Note: the PDK is modified. The flow below ran on IHP SG13G2 with a modified .lib file, in which the cells' delays, pin capacitances and power were randomly rescaled. The results are therefore not those of the original IHP SG13G2. The other PDK files (.lef, .gds, wire RC) are unchanged.

$ cat config.mk
export PLATFORM = ihp-sg13g2
export DESIGN_NAME = as_layer_ctrl
export DESIGN_NICKNAME = d
export VERILOG_FILES = /design/src/rtl/as_layer_ctrl.sv
export SDC_FILE = /design/constraint.sdc
export NUM_CORES = 1
export LEC_CHECK = 0
export BUFFER_PORTS_ARGS = -buffer_cell sg13g2_buf_2
export CELL_PAD_IN_SITES_DETAIL_PLACEMENT = 1
export CELL_PAD_IN_SITES_GLOBAL_PLACEMENT = 2
export CORE_MARGIN = 25
export CORE_UTILIZATION = 36
export CTS_BUF_LIST = sg13g2_buf_2 sg13g2_buf_4 sg13g2_buf_8
export CTS_CLUSTER_SIZE = 4
export DETAILED_ROUTE_END_ITERATION = 8
export GPL_TIMING_DRIVEN = 0
export LIB_FILES = /design/modified/sg13g2_stdcell_typ_1p20V_25C.lib
export PLACE_DENSITY = 0.91
export SKIP_CTS_REPAIR_TIMING = 1
export SLEW_MARGIN = 10
export SYNTH_ARGS = -nofsm -noshare
export SYNTH_HDL_FRONTEND = slang
export SYNTH_SLANG_ARGS = --single-unit
$ cat constraint.sdc
create_clock -name clk -period 2.94 [get_ports clk]
set_clock_uncertainty 0.1 [all_clocks]
set_input_delay 0.147 -clock clk [delete_from_list [all_inputs] [get_ports clk]]
set_output_delay 0.147 -clock clk [all_outputs]
set_load 0.1 [all_outputs]
$ cat src/rtl/as_layer_ctrl.sv
// rtl/as_layer_ctrl.sv - per-layer launch controller for the upsample/route address sequencer
module as_layer_ctrl #(
    parameter int W_SIZE    = 9,
    parameter int W_CHANNEL = 10,
    parameter int FM_AW     = 17
) (
    input  logic                        clk,
    input  logic                        rstn,
    input  logic                        i_layer_start,
    input  logic                        i_layer_mode,
    input  logic [W_SIZE-1:0]           i_width,
    input  logic [W_SIZE-1:0]           i_height,
    input  logic [W_CHANNEL-1:0]        i_chn_a,
    input  logic [W_CHANNEL-1:0]        i_chn_b,
    input  logic                        i_num_src,
    input  logic [FM_AW-1:0]            i_base_a,
    input  logic [FM_AW-1:0]            i_base_b,
    output logic                        o_busy,
    output logic                        o_layer_done,
    output logic                        o_err,
    output logic [W_SIZE-1:0]           q_width,
    output logic [W_SIZE-1:0]           q_height,
    output logic [W_CHANNEL-1:0]        q_channel,
    output logic [W_CHANNEL-1:0]        q_channel_out,
    output logic [W_SIZE+W_CHANNEL-1:0] q_row_stride,
    output logic                        q_as_mode,
    output logic [FM_AW-1:0]            q_route_offset,
    output logic [W_CHANNEL-1:0]        q_route_chn_offset,
    output logic                        q_as_start,
    input  logic                        o_as_done
);
    localparam int W_STRIDE = W_SIZE + W_CHANNEL;
    localparam int W_CNT    = $clog2(W_SIZE + 1);

    typedef enum logic [2:0] {IDLE, MUL, LAUNCH, WAIT, DONE} state_t;
    state_t state, state_next;

    logic                 mode_r, two_src_r, pass_r;
    logic [W_SIZE-1:0]    width_r, height_r, mplier_r;
    logic [W_CHANNEL-1:0] chn_a_r, chn_b_r;
    logic [FM_AW-1:0]     base_a_r, base_b_r;
    logic [W_STRIDE-1:0]  acc_r, mcand_r;
    logic [W_CNT-1:0]     cnt_r;
    logic                 done_r, err_r, rej_r;

    logic [W_CHANNEL:0]   chn_sum;
    logic                 desc_bad, accept, next_pass;

    assign chn_sum  = {1'b0, i_chn_a} + {1'b0, i_chn_b};
    // chn_b only matters for a two-source route
    assign desc_bad = (i_width == '0) || (i_height == '0) || (i_chn_a == '0) ||
                      (i_layer_mode && i_num_src && ((i_chn_b == '0) || chn_sum[W_CHANNEL]));
    assign accept    = (state == IDLE) && i_layer_start && !desc_bad;
    assign next_pass = (state == WAIT) && done_r && !pass_r && two_src_r;

    always_comb begin
        state_next = state;
        case (state)
            IDLE:    if (accept) state_next = MUL;
            MUL:     if (cnt_r == W_CNT'(W_SIZE - 1)) state_next = LAUNCH;
            LAUNCH:  state_next = WAIT;
            WAIT:    if (done_r) state_next = next_pass ? MUL : DONE;
            DONE:    state_next = IDLE;
            default: state_next = IDLE;
        endcase
    end

    always_ff @(posedge clk) begin
        if (!rstn) begin
            state     <= IDLE;
            mode_r    <= 1'b0;
            two_src_r <= 1'b0;
            pass_r    <= 1'b0;
            width_r   <= '0;
            height_r  <= '0;
            chn_a_r   <= '0;
            chn_b_r   <= '0;
            base_a_r  <= '0;
            base_b_r  <= '0;
            acc_r     <= '0;
            mcand_r   <= '0;
            mplier_r  <= '0;
            cnt_r     <= '0;
            done_r    <= 1'b0;
            err_r     <= 1'b0;
            rej_r     <= 1'b0;
        end else begin
            state  <= state_next;
            // done is registered first, so only a done seen during WAIT counts
            done_r <= o_as_done && (state == WAIT);
            err_r  <= i_layer_start && ((state != IDLE) || desc_bad);
            rej_r  <= i_layer_start && (state == IDLE) && desc_bad;
            if ((state == IDLE) && i_layer_start) begin
                mode_r    <= i_layer_mode;
                two_src_r <= i_layer_mode && i_num_src;
                pass_r    <= 1'b0;
                width_r   <= i_width;
                height_r  <= i_height;
                chn_a_r   <= i_chn_a;
                chn_b_r   <= i_chn_b;
                base_a_r  <= i_base_a;
                base_b_r  <= i_base_b;
            end
            if (accept) begin
                acc_r    <= '0;
                mcand_r  <= {{W_SIZE{1'b0}}, i_chn_a};
                mplier_r <= i_width;
                cnt_r    <= '0;
            end else if (next_pass) begin
                pass_r   <= 1'b1;
                acc_r    <= '0;
                mcand_r  <= {{W_SIZE{1'b0}}, chn_b_r};
                mplier_r <= width_r;
                cnt_r    <= '0;
            end else if (state == MUL) begin
                if (mplier_r[0]) acc_r <= acc_r + mcand_r;
                mcand_r  <= mcand_r << 1;
                mplier_r <= mplier_r >> 1;
                cnt_r    <= cnt_r + W_CNT'(1);
            end
        end
    end

    assign o_busy             = (state == MUL) || (state == LAUNCH) || (state == WAIT);
    assign o_layer_done       = (state == DONE) || rej_r;
    assign o_err              = err_r;
    assign q_width            = width_r;
    assign q_height           = height_r;
    assign q_channel          = pass_r ? chn_b_r : chn_a_r;
    assign q_channel_out      = two_src_r ? (chn_a_r + chn_b_r) : chn_a_r;
    assign q_row_stride       = acc_r;
    assign q_as_mode          = mode_r;
    assign q_route_offset     = pass_r ? base_b_r : base_a_r;
    assign q_route_chn_offset = pass_r ? chn_a_r : '0;
    assign q_as_start         = (state == LAUNCH);
endmodule
$ cat ihp-sg13g2_excerpts/config.mk
# From ihp-sg13g2/config.mk (excerpt)
# The design's config.mk overrides what is set with ?=.
export DONT_USE_CELLS += \
sg13g2_lgcp_1 \
sg13g2_sighold \
sg13g2_slgcp_1 \
sg13g2_dfrbp_2
export IO_PLACER_V ?= Metal2
export IO_PLACER_H ?= Metal3
export CORE_MARGIN ?= 17.5
export PLACE_DENSITY ?= 0.65
export MIN_ROUTING_LAYER    ?= Metal2
export MAX_ROUTING_LAYER    ?= Metal5
$ cat ihp-sg13g2_excerpts/tech.lef
# From ihp-sg13g2/lef/sg13g2_tech.lef (excerpt)
LAYER Metal2
  TYPE ROUTING ;
  DIRECTION VERTICAL ;
  PITCH 0.48 ;
  WIDTH 0.20 ;
END Metal2
LAYER Metal3
  TYPE ROUTING ;
  DIRECTION HORIZONTAL ;
  PITCH 0.42 ;
  WIDTH 0.20 ;
END Metal3
LAYER Metal4
  TYPE ROUTING ;
  DIRECTION VERTICAL ;
  PITCH 0.48 ;
  WIDTH 0.20 ;
END Metal4
LAYER Metal5
  TYPE ROUTING ;
  DIRECTION HORIZONTAL ;
  PITCH 0.42 ;
  WIDTH 0.20 ;
END Metal5
# From ihp-sg13g2/lef/sg13g2_stdcell.lef (excerpt)
SITE CoreSite
  CLASS CORE ;
  SIZE 0.48 BY 3.78 ;
END CoreSite
$ cat ihp-sg13g2_excerpts/setRC.tcl
# From ihp-sg13g2/setRC.tcl (excerpt)
# Resistance in kohm and capacitance in pF, per um of wire. Final timing uses extracted values instead.
set_layer_rc -layer Metal2 -resistance 2.53519E-03 -capacitance 1.69121E-04
set_layer_rc -layer Metal3 -resistance 1.54329E-03 -capacitance 1.82832E-04
set_layer_rc -layer Metal4 -resistance 6.31424E-04 -capacitance 1.66454E-04
set_layer_rc -layer Metal5 -resistance 6.84051E-04 -capacitance 8.57431E-05
set_wire_rc -signal -resistance 2.07259E-03 -capacitance 1.73072E-04
set_wire_rc -clock -resistance 2.48603E-03 -capacitance 1.44812E-04
$ cat ihp-sg13g2_excerpts/modified/cells.lib
/* Modified .lib (not the original IHP SG13G2 values) */
/* An excerpt, not the whole library; the values are the modified ones that the flow read. It holds,
   for a selection of cell families, the type with the most total area after synthesis (run 1). Some
   cells of the worst setup path after layout (run 1) are included. Delay tables are given for some
   arcs of that path, cut to the rows and columns near its slews and loads. Of an arc's conditions,
   only those that set its delay on the path are kept. Further tables are examples, with their first
   few index points only. Everything else is left out. */
/* /design/modified/sg13g2_stdcell_typ_1p20V_25C.lib (modified) */
library (sg13g2_stdcell_typ_1p20V_25C) {
  delay_model : table_lookup;
  capacitive_load_unit (1,pf);
  leakage_power_unit : "1pW";
  time_unit : "1ns";
  voltage_unit : "1V";
  nom_voltage : 1.2;
  power_lut_template (POWER_7x7ds1) {
    variable_1 : input_transition_time;
    variable_2 : total_output_net_capacitance;
  }
  lu_table_template (TIMING_DELAY_7x7ds1) {
    variable_1 : input_net_transition;
    variable_2 : total_output_net_capacitance;
  }
  power_lut_template (passive_POWER_7x1ds1) {
    variable_1 : input_transition_time;
  }
  cell (sg13g2_a21oi_1) {
    area : 9.072;
    cell_leakage_power : 122.49;
    pin (Y) {
      direction : "output";
      function : "!((A1*A2)+B1)";
      internal_power () {
        related_pin : "B1";
        rise_power (POWER_7x7ds1) {
          index_1 ("0.0186, 0.0966");
          index_2 ("0.001, 0.0234");
          values ( \
            "0.00160949, 0.00193062", \
            "0.00156683, 0.00175201" \
          );
        }
      }
    }
    pin (A1) {
      direction : "input";
      capacitance : 0.00226044;
    }
    pin (A2) {
      direction : "input";
      capacitance : 0.00228712;
    }
    pin (B1) {
      direction : "input";
      capacitance : 0.00215872;
    }
  }
  cell (sg13g2_a21oi_2) {
    area : 14.5152;
    pin (Y) {
      direction : "output";
      function : "!((A1*A2)+B1)";
      timing () {
        related_pin : "A2";
        timing_sense : negative_unate;
        timing_type : combinational;
        cell_rise (TIMING_DELAY_7x7ds1) {
          index_1 ("0.0186, 0.0966");
          index_2 ("0.001, 0.0468, 0.078");
          values ( \
            "0.0489556, 0.178294, 0.265011", \
            "0.0754067, 0.210102, 0.29694" \
          );
        }
      }
    }
    pin (A1) {
      direction : "input";
      capacitance : 0.00435978;
    }
    pin (A2) {
      direction : "input";
      capacitance : 0.00456021;
    }
    pin (B1) {
      direction : "input";
      capacitance : 0.00423008;
    }
  }
  cell (sg13g2_and2_1) {
    area : 9.072;
    cell_leakage_power : 191.278;
    pin (X) {
      direction : "output";
      function : "(A*B)";
      timing () {
        related_pin : "A";
        timing_sense : positive_unate;
        timing_type : combinational;
        cell_rise (TIMING_DELAY_7x7ds1) {
          index_1 ("0.0186, 0.0966");
          index_2 ("0.001, 0.0234, 0.039");
          values ( \
            "0.0841978, 0.171554, 0.227057", \
            "0.125079, 0.213671, 0.269077" \
          );
        }
      }
    }
    pin (A) {
      direction : "input";
      capacitance : 0.00193235;
    }
    pin (B) {
      direction : "input";
      capacitance : 0.00192745;
    }
  }
  cell (sg13g2_buf_1) {
    area : 7.2576;
    cell_leakage_power : 132.38;
    pin (X) {
      direction : "output";
      function : "A";
    }
    pin (A) {
      direction : "input";
      capacitance : 0.00172018;
    }
  }
  cell (sg13g2_buf_8) {
    area : 23.5872;
    pin (X) {
      direction : "output";
      function : "A";
      timing () {
        related_pin : "A";
        timing_sense : positive_unate;
        timing_type : combinational;
        cell_rise (TIMING_DELAY_7x7ds1) {
          index_1 ("0.0966, 0.174");
          index_2 ("0.001, 0.1872");
          values ( \
            "0.113351, 0.202911", \
            "0.143114, 0.23505" \
          );
        }
      }
    }
    pin (A) {
      direction : "input";
      capacitance : 0.00650999;
    }
  }
  cell (sg13g2_dfrbpq_1) {
    area : 48.9888;
    cell_leakage_power : 617.724;
    pin (Q) {
      direction : "output";
      function : "IQ";
    }
    pin (CLK) {
      direction : "input";
      capacitance : 0.00207726;
      internal_power () {
        rise_power (passive_POWER_7x1ds1) {
          index_1 ("0.0186, 0.0966");
          values ( \
            "0.00629668, 0.00607648" \
          );
        }
      }
    }
    pin (D) {
      direction : "input";
      capacitance : 0.00106471;
    }
    pin (RESET_B) {
      direction : "input";
      capacitance : 0.00381499;
    }
    ff (IQ,IQN) {
      clear : "RESET_B'";
      clocked_on : "CLK";
      next_state : "D";
    }
  }
  cell (sg13g2_dfrbpq_2) {
    area : 50.8032;
    pin (Q) {
      direction : "output";
      function : "IQ";
      timing () {
        related_pin : "CLK";
        timing_sense : non_unate;
        timing_type : rising_edge;
        cell_fall (TIMING_DELAY_7x7ds1) {
          index_1 ("0.0186, 0.0966");
          index_2 ("0.001, 0.0468");
          values ( \
            "0.24519, 0.336878", \
            "0.300428, 0.392011" \
          );
        }
      }
    }
    pin (CLK) {
      direction : "input";
      capacitance : 0.00208429;
    }
    pin (D) {
      direction : "input";
      capacitance : 0.00106746;
    }
    pin (RESET_B) {
      direction : "input";
      capacitance : 0.00384804;
    }
    ff (IQ,IQN) {
      clear : "RESET_B'";
      clocked_on : "CLK";
      next_state : "D";
    }
  }
  cell (sg13g2_inv_1) {
    area : 5.4432;
    cell_leakage_power : 103.325;
    pin (Y) {
      direction : "output";
      function : "!(A)";
      timing () {
        related_pin : "A";
        timing_sense : negative_unate;
        timing_type : combinational;
        cell_rise (TIMING_DELAY_7x7ds1) {
          index_1 ("0.0186, 0.0966, 0.174");
          index_2 ("0.001, 0.0234, 0.039");
          values ( \
            "0.0289962, 0.119705, 0.180673", \
            "0.0561651, 0.179604, 0.243002", \
            "0.0697376, 0.227052, 0.297844" \
          );
        }
      }
    }
    pin (A) {
      direction : "input";
      capacitance : 0.0029248;
    }
  }
  cell (sg13g2_mux2_1) {
    area : 18.144;
    cell_leakage_power : 224.168;
    pin (X) {
      direction : "output";
      function : "(!S*A0)+(S*A1)";
      timing () {
        related_pin : "S";
        timing_sense : negative_unate;
        timing_type : combinational;
        when : "(A0 * !A1)";
        cell_rise (TIMING_DELAY_7x7ds1) {
          index_1 ("0.0186, 0.0966, 0.174");
          index_2 ("0.001, 0.0234");
          values ( \
            "0.12134, 0.194044", \
            "0.156306, 0.229119", \
            "0.178052, 0.250838" \
          );
        }
      }
    }
    pin (A0) {
      direction : "input";
      capacitance : 0.00214102;
    }
    pin (A1) {
      direction : "input";
      capacitance : 0.00222115;
    }
    pin (S) {
      direction : "input";
      capacitance : 0.00388874;
    }
  }
  cell (sg13g2_nand2_1) {
    area : 7.2576;
    cell_leakage_power : 103.182;
    pin (Y) {
      direction : "output";
      function : "!(A*B)";
      internal_power () {
        related_pin : "B";
        rise_power (POWER_7x7ds1) {
          index_1 ("0.0186, 0.0966, 0.174");
          index_2 ("0.001, 0.0234");
          values ( \
            "0.00161125, 0.00173311", \
            "0.00148524, 0.00162067", \
            "0.00158133, 0.00156973" \
          );
        }
      }
    }
    pin (A) {
      direction : "input";
      capacitance : 0.00196243;
    }
    pin (B) {
      direction : "input";
      capacitance : 0.00202512;
    }
  }
  cell (sg13g2_nand3_1) {
    area : 9.072;
    pin (Y) {
      direction : "output";
      function : "!(A*B*C)";
      timing () {
        related_pin : "A";
        timing_sense : negative_unate;
        timing_type : combinational;
        cell_fall (TIMING_DELAY_7x7ds1) {
          index_1 ("0.0186, 0.0966, 0.174");
          index_2 ("0.001, 0.0234");
          values ( \
            "0.0448082, 0.183848", \
            "0.070809, 0.221423", \
            "0.0873459, 0.257376" \
          );
        }
      }
    }
    pin (A) {
      direction : "input";
      capacitance : 0.00195824;
    }
    pin (B) {
      direction : "input";
      capacitance : 0.00204645;
    }
    pin (C) {
      direction : "input";
      capacitance : 0.00202584;
    }
  }
  cell (sg13g2_nor2_1) {
    area : 7.2576;
    cell_leakage_power : 89.5574;
    pin (Y) {
      direction : "output";
      function : "!(A+B)";
      timing () {
        related_pin : "A";
        timing_sense : negative_unate;
        timing_type : combinational;
        cell_rise (TIMING_DELAY_7x7ds1) {
          index_1 ("0.0186, 0.0966, 0.174");
          index_2 ("0.001, 0.0234");
          values ( \
            "0.039431, 0.162542", \
            "0.061674, 0.191798", \
            "0.0737599, 0.217324" \
          );
        }
      }
    }
    pin (A) {
      direction : "input";
      capacitance : 0.00228051;
    }
    pin (B) {
      direction : "input";
      capacitance : 0.00218929;
    }
  }
  cell (sg13g2_o21ai_1) {
    area : 9.072;
    cell_leakage_power : 150.702;
    pin (Y) {
      direction : "output";
      function : "!((A1+A2)*B1)";
      timing () {
        related_pin : "A2";
        timing_sense : negative_unate;
        timing_type : combinational;
        cell_fall (TIMING_DELAY_7x7ds1) {
          index_1 ("0.0966, 0.174");
          index_2 ("0.001, 0.0234");
          values ( \
            "0.102608, 0.276735", \
            "0.123445, 0.324149" \
          );
        }
      }
    }
    pin (A1) {
      direction : "input";
      capacitance : 0.00266352;
    }
    pin (A2) {
      direction : "input";
      capacitance : 0.00263907;
    }
    pin (B1) {
      direction : "input";
      capacitance : 0.00253561;
    }
  }
  cell (sg13g2_or2_1) {
    area : 9.072;
    cell_leakage_power : 104.554;
    pin (X) {
      direction : "output";
      function : "(A+B)";
      timing () {
        related_pin : "A";
        timing_sense : positive_unate;
        timing_type : combinational;
        cell_rise (TIMING_DELAY_7x7ds1) {
          index_1 ("0.0186, 0.0966");
          index_2 ("0.001, 0.0234, 0.039");
          values ( \
            "0.0535484, 0.116224, 0.157485", \
            "0.0888539, 0.152027, 0.193338" \
          );
        }
      }
    }
    pin (A) {
      direction : "input";
      capacitance : 0.00229594;
    }
    pin (B) {
      direction : "input";
      capacitance : 0.00213632;
    }
  }
  cell (sg13g2_tiehi) {
    area : 7.2576;
    cell_leakage_power : 52.2595;
    pin (L_HI) {
      direction : "output";
      function : "1";
    }
  }
  cell (sg13g2_xnor2_1) {
    area : 14.5152;
    cell_leakage_power : 169.447;
    pin (Y) {
      direction : "output";
      function : "!(A^B)";
      timing () {
        related_pin : "B";
        timing_sense : non_unate;
        timing_type : combinational;
        cell_rise (TIMING_DELAY_7x7ds1) {
          index_1 ("0.0186, 0.0966");
          index_2 ("0.001, 0.0234");
          values ( \
            "0.0692958, 0.264909", \
            "0.110895, 0.317848" \
          );
        }
      }
    }
    pin (A) {
      direction : "input";
      capacitance : 0.004385;
    }
    pin (B) {
      direction : "input";
      capacitance : 0.00396888;
    }
  }
}
# results with the modified .lib
# == Use of the excerpt's cells after synthesis (run 1) ==
# synth_cells_by_type
cell,n,total_area_um2
dfrbpq_1,132,6466.5
nand2_1,210,1524.1
a21oi_1,122,1106.8
xnor2_1,48,696.7
buf_1,92,667.7
nor2_1,71,515.3
mux2_1,26,471.7
o21ai_1,49,444.5
inv_1,45,244.9
and2_1,24,217.7
nand3_1,10,90.7
or2_1,8,72.6
tiehi,1,7.3
other types (14),100,1175.3
total,938,13701.9

# == Worst setup path after layout (run 1), arc by arc ==
# Loads are pin plus wire capacitance. Wire resistance can move a delay away from a plain table lookup.
# layout_launch
kind,reg2out
launch_clk_at_ns,0.3528
# layout_path_arcs
cell,arc,edges,input_wire_delay_ns,in_slew_ns,output_load_pF,arc_delay_ns
dfrbpq_2,CLK to Q,rise to fall,0.0000,0.0295,0.0208,0.2924
a22oi_1,A2 to Y,fall to rise,0.0003,0.0653,0.0100,0.1278
o21ai_1,A2 to Y,rise to fall,0.0001,0.1178,0.0057,0.1462
a21oi_2,A2 to Y,fall to rise,0.0001,0.0900,0.0154,0.1152
a21oi_2,A1 to Y,rise to fall,0.0002,0.0865,0.0099,0.0783
o21ai_1,A2 to Y,fall to rise,0.0001,0.0551,0.0038,0.1519
o21ai_1,B1 to Y,rise to fall,0.0000,0.1277,0.0141,0.2092
o21ai_1,A2 to Y,fall to rise,0.0002,0.1766,0.0029,0.2040
buf_2,A to X,rise to rise,0.0000,0.1482,0.0115,0.1527
nand3_1,A to Y,rise to fall,0.0002,0.0475,0.0046,0.0775
a21o_1,A1 to X,fall to fall,0.0000,0.0681,0.0155,0.1463
a221oi_1,B2 to Y,fall to rise,0.0002,0.0614,0.0069,0.1690
a21oi_2,B1 to Y,rise to fall,0.0001,0.1461,0.0113,0.0649
mux2_1,S to X,fall to rise,0.0003,0.0629,0.0072,0.1613
xnor2_1,B to Y,rise to rise,0.0001,0.0487,0.0089,0.1560
buf_8,A to X,rise to rise,0.0001,0.1569,0.1108,0.1879
# layout_capture
t_arrival_ns,2.7992
required_ns,2.6930
setup_slack_ns,-0.1062

# results with the modified .lib
==> out/qor.yml, run 1 <==
outcome: "finished with violations"
failed_checks: "fanout limit, setup timing"
dp.cells: 1276
r2r_cells: 16
die_w_um: 245
cp.required_ps: 2690
taps: 0
grt_pass1_wl_um: 57300
wl_per_cell_um: 29.6
synth_area_um2: 13700
setup_violations: 2
antenna_found_initial: 0
crit_slowest_cell: "dfrbpq_2"
cts_sinks: 132
critPathArrivalTime_ps: 2800
p_int_w: 0.00267
maxCapViolCount: 0
powerDensity_nw_per_um2: 194
drc_errors: 0
ys_seq_elements: 132
drv_fanout: 1
yosys_warnings: 1
wl_um: 41900
worst_slack_ps: -106
hp-start: "i_chn_a[5]"
grt_max_degree: 17
ys_types: 27
max_slew_margin_pct: 86.7
clk_pin_slew_ps: 30
final_cell_mix: "nand2_1, buf_2, buf_1"
top_usage_layer: "Metal2"
vias_per_cell: 5.52
final-max-slew-violation-count: 0
place_congestion: 0.560
grt_pass1_vias: 7612
reg2reg_from: "q_row_stride[4]$_SDFFE_PP0P_"
worst_setup_path_end_kind: "output pin"
track_usage_pct: 8.43
antenna_cells: 0
cp_cell_sequence: "a22oi_1, o21ai_1, a21oi_2, a21oi_2, o21ai_1, o21ai_1, o21ai_1, buf_2, nand3_1, a21o_1, a221oi_1, a21oi_2, mux2_1, xnor2_1, buf_8"
final.fill_count: 2677
hold_depth: 3
io_buffers: 160
gr-total-overflow: 0
grt_use_metal3_pct: 13.4
p_comb_share_pct: 17.8
finalHoldViolCount: 0
p_seq_share_pct: 40.4
synthCells: 938
reg2reg_slack_ps: 270
fmax_ghz: 0.328
clk_latency_ps: 350
synth_flop_cell: "dfrbpq_1"
path_common_cell: "o21ai_1"
p_leak_nw: 1080
final_cells: 1416
detailed_place_hpwl_um: 31700
min_to: "chn_a_r[5]$_SDFFE_PN0P_"
cts_tree: "done"
nNetsFinal: 1492
initial_core_util_pct: 36.6
switching_share_pct: 27.8
crit_path_max_fanout: 5
core.rowCount: 51
drt_iter0_drc: 427
power_frac_clock_pct: 41.7
numCtsBuffers: 49
pre_cts_ws_ps: 13.1
die_area_um2: 60100
core_area_um2: 37500
first_pass_iters: 4
metal2_usage_pct: 20.9
slowest_delay_ps: 290
setup-tns-final_ps: -171
ant_nets: 0
tightest_slew_ps: 333
worst_hold_path_type: "input pin to register"
grt.metal4_usage_pct: 0.170
die_y_um: 245
mostFrequentLayoutCell: "nand2_1"
clock-root-buffer: "buf_8"
synth.avg_cell_area_um2: 14.6
syn_to_final_growth_pct: 38.9
p_switching_w: 0.00103
drive_gt1_share_pct: 16.0
yosysSeqAreaShare_pct: 47.2
min_period_over_period_pct: 104
rsz0062_at_grt: "yes"
clk_path_buf_depth: 3
ios: 167
vdd_ir_drop_max_uv: 4080
vias: 7819
place_area_um2: 16500
crit_type: "register to output pin"
fin_area_um2: 19000
reg2reg_to: "q_row_stride[17]$_SDFFE_PP0P_"
critPathLaunchType: "register"
htreeDepth: 5
period_needed_ps: 3050
power.total_w: 0.00370
-- cell families after synthesis --
| family | Yosys count | synth area share, % |
|---|---|---|
| compound gates | 206 | 14.7 |
| simple gates | 380 | 22.1 |
| xor+xnor | 55 | 5.83 |
| buf+inv | 138 | 6.73 |
| flops | 132 | 47.2 |
| mux | 26 | 3.44 |
| other cells | 1 | 0.0530 |
-- metrics by stage --
step | hold WS (ps) | utilization, %
after detailed placement | 236 | 43.9
final | 2.19 | 50.8
after global routing | 1.29 | 50.8
after global placement | 234 | 43.0
after CTS | -140 | 47.1
after floorplan | 141 | -
-- worst max-delay path: cells and delay by family (launching register included) --
kind,cells,cell delay (ps)
mux,1,160
flops,1,290
xor+xnor,1,160
compound gates,10,1420
buf+inv,2,340
simple gates,1,80
-- worst max path at each step --
stage | from | endpoint | slack (ps) | depth (start not counted)
2_1_floorplan | chn_a_r[1]$_SDFFE_PN0P_ | q_channel_out[8] | -60 | 14
3_3_place_gp | chn_a_r[1]$_SDFFE_PN0P_ | q_channel_out[9] | 120 | 15
6_report | chn_a_r[0]$_SDFFE_PN0P_ | q_channel_out[9] | -110 | 15
3_5_place_dp | i_chn_a[1] | mcand_r[6]$_SDFFE_PN0P_ | 10 | 17
4_1_cts | chn_a_r[0]$_SDFFE_PN0P_ | q_channel_out[9] | -350 | 15
5_1_grt | chn_a_r[1]$_SDFFE_PN0P_ | q_channel_out[9] | -360 | 15
-- synthesized netlist by cell type, types with 3 or more instances --
library cell	number	share of area, %
dfrbpq_1	132	47
o21ai_1	49	3.2
and2_1	24	1.6
nand4_1	9	0.72
or2_1	8	0.53
nor2b_1	4	0.26
mux2_1	26	3.4
buf_1	92	4.9
a22oi_1	11	0.87
a21oi_1	122	8.1
nand2b_1	6	0.40
nand3_1	10	0.66
nor4_1	6	0.48
nor3_1	18	1.2
xnor2_1	48	5.1
nor2_1	71	3.8
and3_1	6	0.56
or3_1	3	0.28
a221oi_1	20	2.1
inv_1	45	1.8
xor2_1	7	0.74
or4_1	3	0.32
nand2_1	210	11
a21o_1	4	0.37
-- area by class of cell --
| type | instances | area (um2) | share of cell area, % |
|---|---|---|---|
| sequential | 132 | 6470 | 34.0 |
| multi-input combinational | 667 | 6340 | 33.3 |
| timing repair buffer | 298 | 3190 | 16.7 |
| clock buffer | 53 | 1190 | 6.26 |
| tie | 132 | 958 | 5.03 |
| buffer | 89 | 648 | 3.40 |
| inverter | 45 | 245 | 1.29 |
-- sequential cells by signal (all words and copies together), names as in the netlist --
register	count
done_r	1
cnt_r	4
q_as_mode	1
state	3
mplier_r	9
chn_a_r	10
o_err	1
chn_b_r	10
base_a_r	17
mcand_r	19
rej_r	1
base_b_r	17
two_src_r	1
pass_r	1
q_width	9
q_row_stride	19
q_height	9
-- layer usage --
metal / part of all wire (%) / routed length (um) / vias to the layer above
Metal5: 0 / 0 / -
Metal2: 54 / 22600 / 3616
Metal1: - / - / 4026
Metal4: 3.5 / 1450 / 0
Metal3: 43 / 17900 / 177
-- power by group through the flow --
stage                     logic, W  clock network (W)  registers (W)
after floorplan           0.000327                  0        0.00156
after detailed placement  0.000592                  0        0.00150
after global placement    0.000556                  0        0.00150
final                     0.000661            0.00154        0.00150
after global routing      0.000719            0.00166        0.00150
after CTS                 0.000596            0.00156        0.00149
Power figures use the tool's default switching activity.
==> run 2, diff against run 1 <==
CORE_MARGIN = 35   (was 25)
# results with the modified .lib
==> run 2 against run 1 <==
The run ends with hold timing, fanout limit, setup timing unresolved. Power up 0.16%. Non-clock buffer count is 1 higher. Worst setup slack got worse by 210 ps. Sequential power about the same. Combinational power up 0.9%. Via count down 0.47%. First-iteration DRC count increased by 0.70%. Register-to-register slack got worse by 90 ps. Core utilization increased by 1.0 points. Count of clock-buffer cells in the layout unchanged. Critical path depth did not move. Largest power group unchanged.
==> out/qor.yml, run 2 (same netlist as run 1, synthesis figures left out) <==
outcome: "finished with violations"
failed_checks: "hold timing, fanout limit, setup timing"
clk_latency_ps: 350
p_int_w: 0.00267
reg2reg_from: "mcand_r[0]$_SDFFE_PN0P_"
rsz0062_at_grt: "yes"
hold_ws_ps: -5.68
hp-start: "i_chn_a[5]"
power_frac_clock_pct: 41.7
mostFrequentLayoutCell: "nand2_1"
die_w_um: 265
pre_cts_ws_ps: -122
switching_share_pct: 27.9
syn_to_final_growth_pct: 39.3
vias: 7782
taps: 0
vias_per_cell: 5.49
cp.required_ps: 2690
drv_fanout: 1
nNetsFinal: 1493
path_buf_inv: 2
antenna_found_initial: 1
cts_tree: "done"
p_comb_share_pct: 18.0
final.fill_count: 2578
wl_metal4_um: 1310
maxCapViolCount: 0
wl_um: 43600
grt_pass1_vias: 7828
metal2Wirelength_um: 23400
vdd_ir_drop_max_uv: 4490
min_to: "chn_a_r[5]$_SDFFE_PN0P_"
numCtsBuffers: 49
path_common_cell: "o21ai_1"
cp_cell_sequence: "buf_8, a22oi_1, o21ai_1, a21oi_2, a21oi_2, o21ai_1, o21ai_1, o21ai_1, nand3_1, a21o_1, a221oi_1, a21oi_2, mux2_1, xnor2_1, buf_8"
p_leak_nw: 1060
critPathLaunchType: "register"
worst_slack_ps: -318
fmax_ghz: 0.307
clk_path_buf_depth: 3
core.rowCount: 50
critPathArrivalTime_ps: 3010
finalHoldViolCount: 1
clk_pin_slew_ps: 30
worst_hold_path_type: "input pin to register"
io_buffers: 160
drive_gt1_share_pct: 15.9
multiInputGateArea_um2: 6340
r2r_cells: 15
dp.cells: 1276
antenna_cells: 0
die_area_um2: 70300
drc_errors: 0
wl_per_cell_um: 30.8
reg2reg_slack_ps: 180
ios: 167
gr-total-overflow: 0
cp_top_family: "compound AO/OA/AOI/OAI gates"
cts_sinks: 132
worst_setup_path_end_kind: "output pin"
die_y_um: 265
track_usage_pct: 7.72
drt_iter0_drc: 430
place_congestion: 0.568
hold_depth: 3
setup-tns-final_ps: -728
grt_pass1_wl_um: 60100
core_area_um2: 36800
final_cell_mix: "nand2_1, buf_2, buf_1"
powerDensity_nw_per_um2: 194
ff_latch_area_um2: 6470
slowest_delay_ps: 300
min_period_over_period_pct: 111
p_switching_w: 0.00103
detailed_place_hpwl_um: 33700
first_pass_iters: 5
initial_core_util_pct: 37.2
crit_type: "register to output pin"
grt_max_degree: 17
clock-root-buffer: "buf_8"
crit_path_max_fanout: 5
period_needed_ps: 3260
reg2reg_to: "q_row_stride[17]$_SDFFE_PP0P_"
max_slew_margin_pct: 86.8
final-max-slew-violation-count: 0
htreeDepth: 5
crit_slowest_cell: "o21ai_1"
p_seq_share_pct: 40.3
metal3WireLength_um: 18800
setup_violations: 3
tightest_slew_ps: 330
ant_nets: 0
final_cells: 1417
==> run 2: metal layers <==
layer / vias to the layer above / GRT usage [%] / part of all wire, %
Metal1: 4042 / - / -
Metal2: 3580 / 18.9 / 54
Metal3: 158 / 12.6 / 43
Metal4: 2 / 0.0488 / 3.0
Metal5: - / 0 / 0.099
==> run 2: area by class of cell <==
class	count	share of cell area (%)
multi-input cells	667	33.2
inverters	45	1.28
tie cells	132	5.02
plain buffers	92	3.76
repair buffers	296	16.6
clock buffers	53	6.24
flip-flops and latches	132	33.9
==> run 2: how the worst max path moves through the flow <==
stage                                        from               end  slack (ps)  cells past startpoint
final                     chn_b_r[1]$_SDFFE_PN0P_  q_channel_out[9]        -320                     15
after global routing      chn_b_r[1]$_SDFFE_PN0P_  q_channel_out[9]        -530                     15
after CTS                 chn_a_r[1]$_SDFFE_PN0P_  q_channel_out[9]        -530                     15
after detailed placement  chn_b_r[1]$_SDFFE_PN0P_  q_channel_out[9]        -120                     15
after global placement    chn_a_r[1]$_SDFFE_PN0P_  q_channel_out[9]         -60                     15
after floorplan           chn_a_r[1]$_SDFFE_PN0P_  q_channel_out[8]         -60                     14
==> run 2: worst reg2reg max path: cells and delay by family (launching register included) <==
family / cells / stage delay, ps
muxes: 2 / 320
DFF: 1 / 330
buffers and inverters: 2 / 290
and+or+nand+nor: 3 / 390
AOI/OAI and AO/OA: 8 / 1160
==> run 2: per-stage QoR <==
step / cell area [um2] / total power, W / hold slack [ps] / utilization [%]
2_1_floorplan: 14700 / 0.00189 / 141 / -
3_3_place_gp: 16100 / 0.00206 / 239 / 43.8
3_5_place_dp: 16500 / 0.00210 / 246 / 44.7
4_1_cts: 17700 / 0.00365 / -141 / 47.9
5_1_grt: 19100 / 0.00388 / 7.03 / 51.8
6_report: 19100 / 0.00371 / -5.68 / 51.8
==> run 2: power by group through the flow <==
stage	sequential (W)	combinational [W]	clock [W]
after floorplan	0.00156	0.000327	0
after global placement	0.00150	0.000562	0
after detailed placement	0.00150	0.000596	0
after CTS	0.00149	0.000599	0.00156
after global routing	0.00150	0.000728	0.00166
final	0.00149	0.000667	0.00155
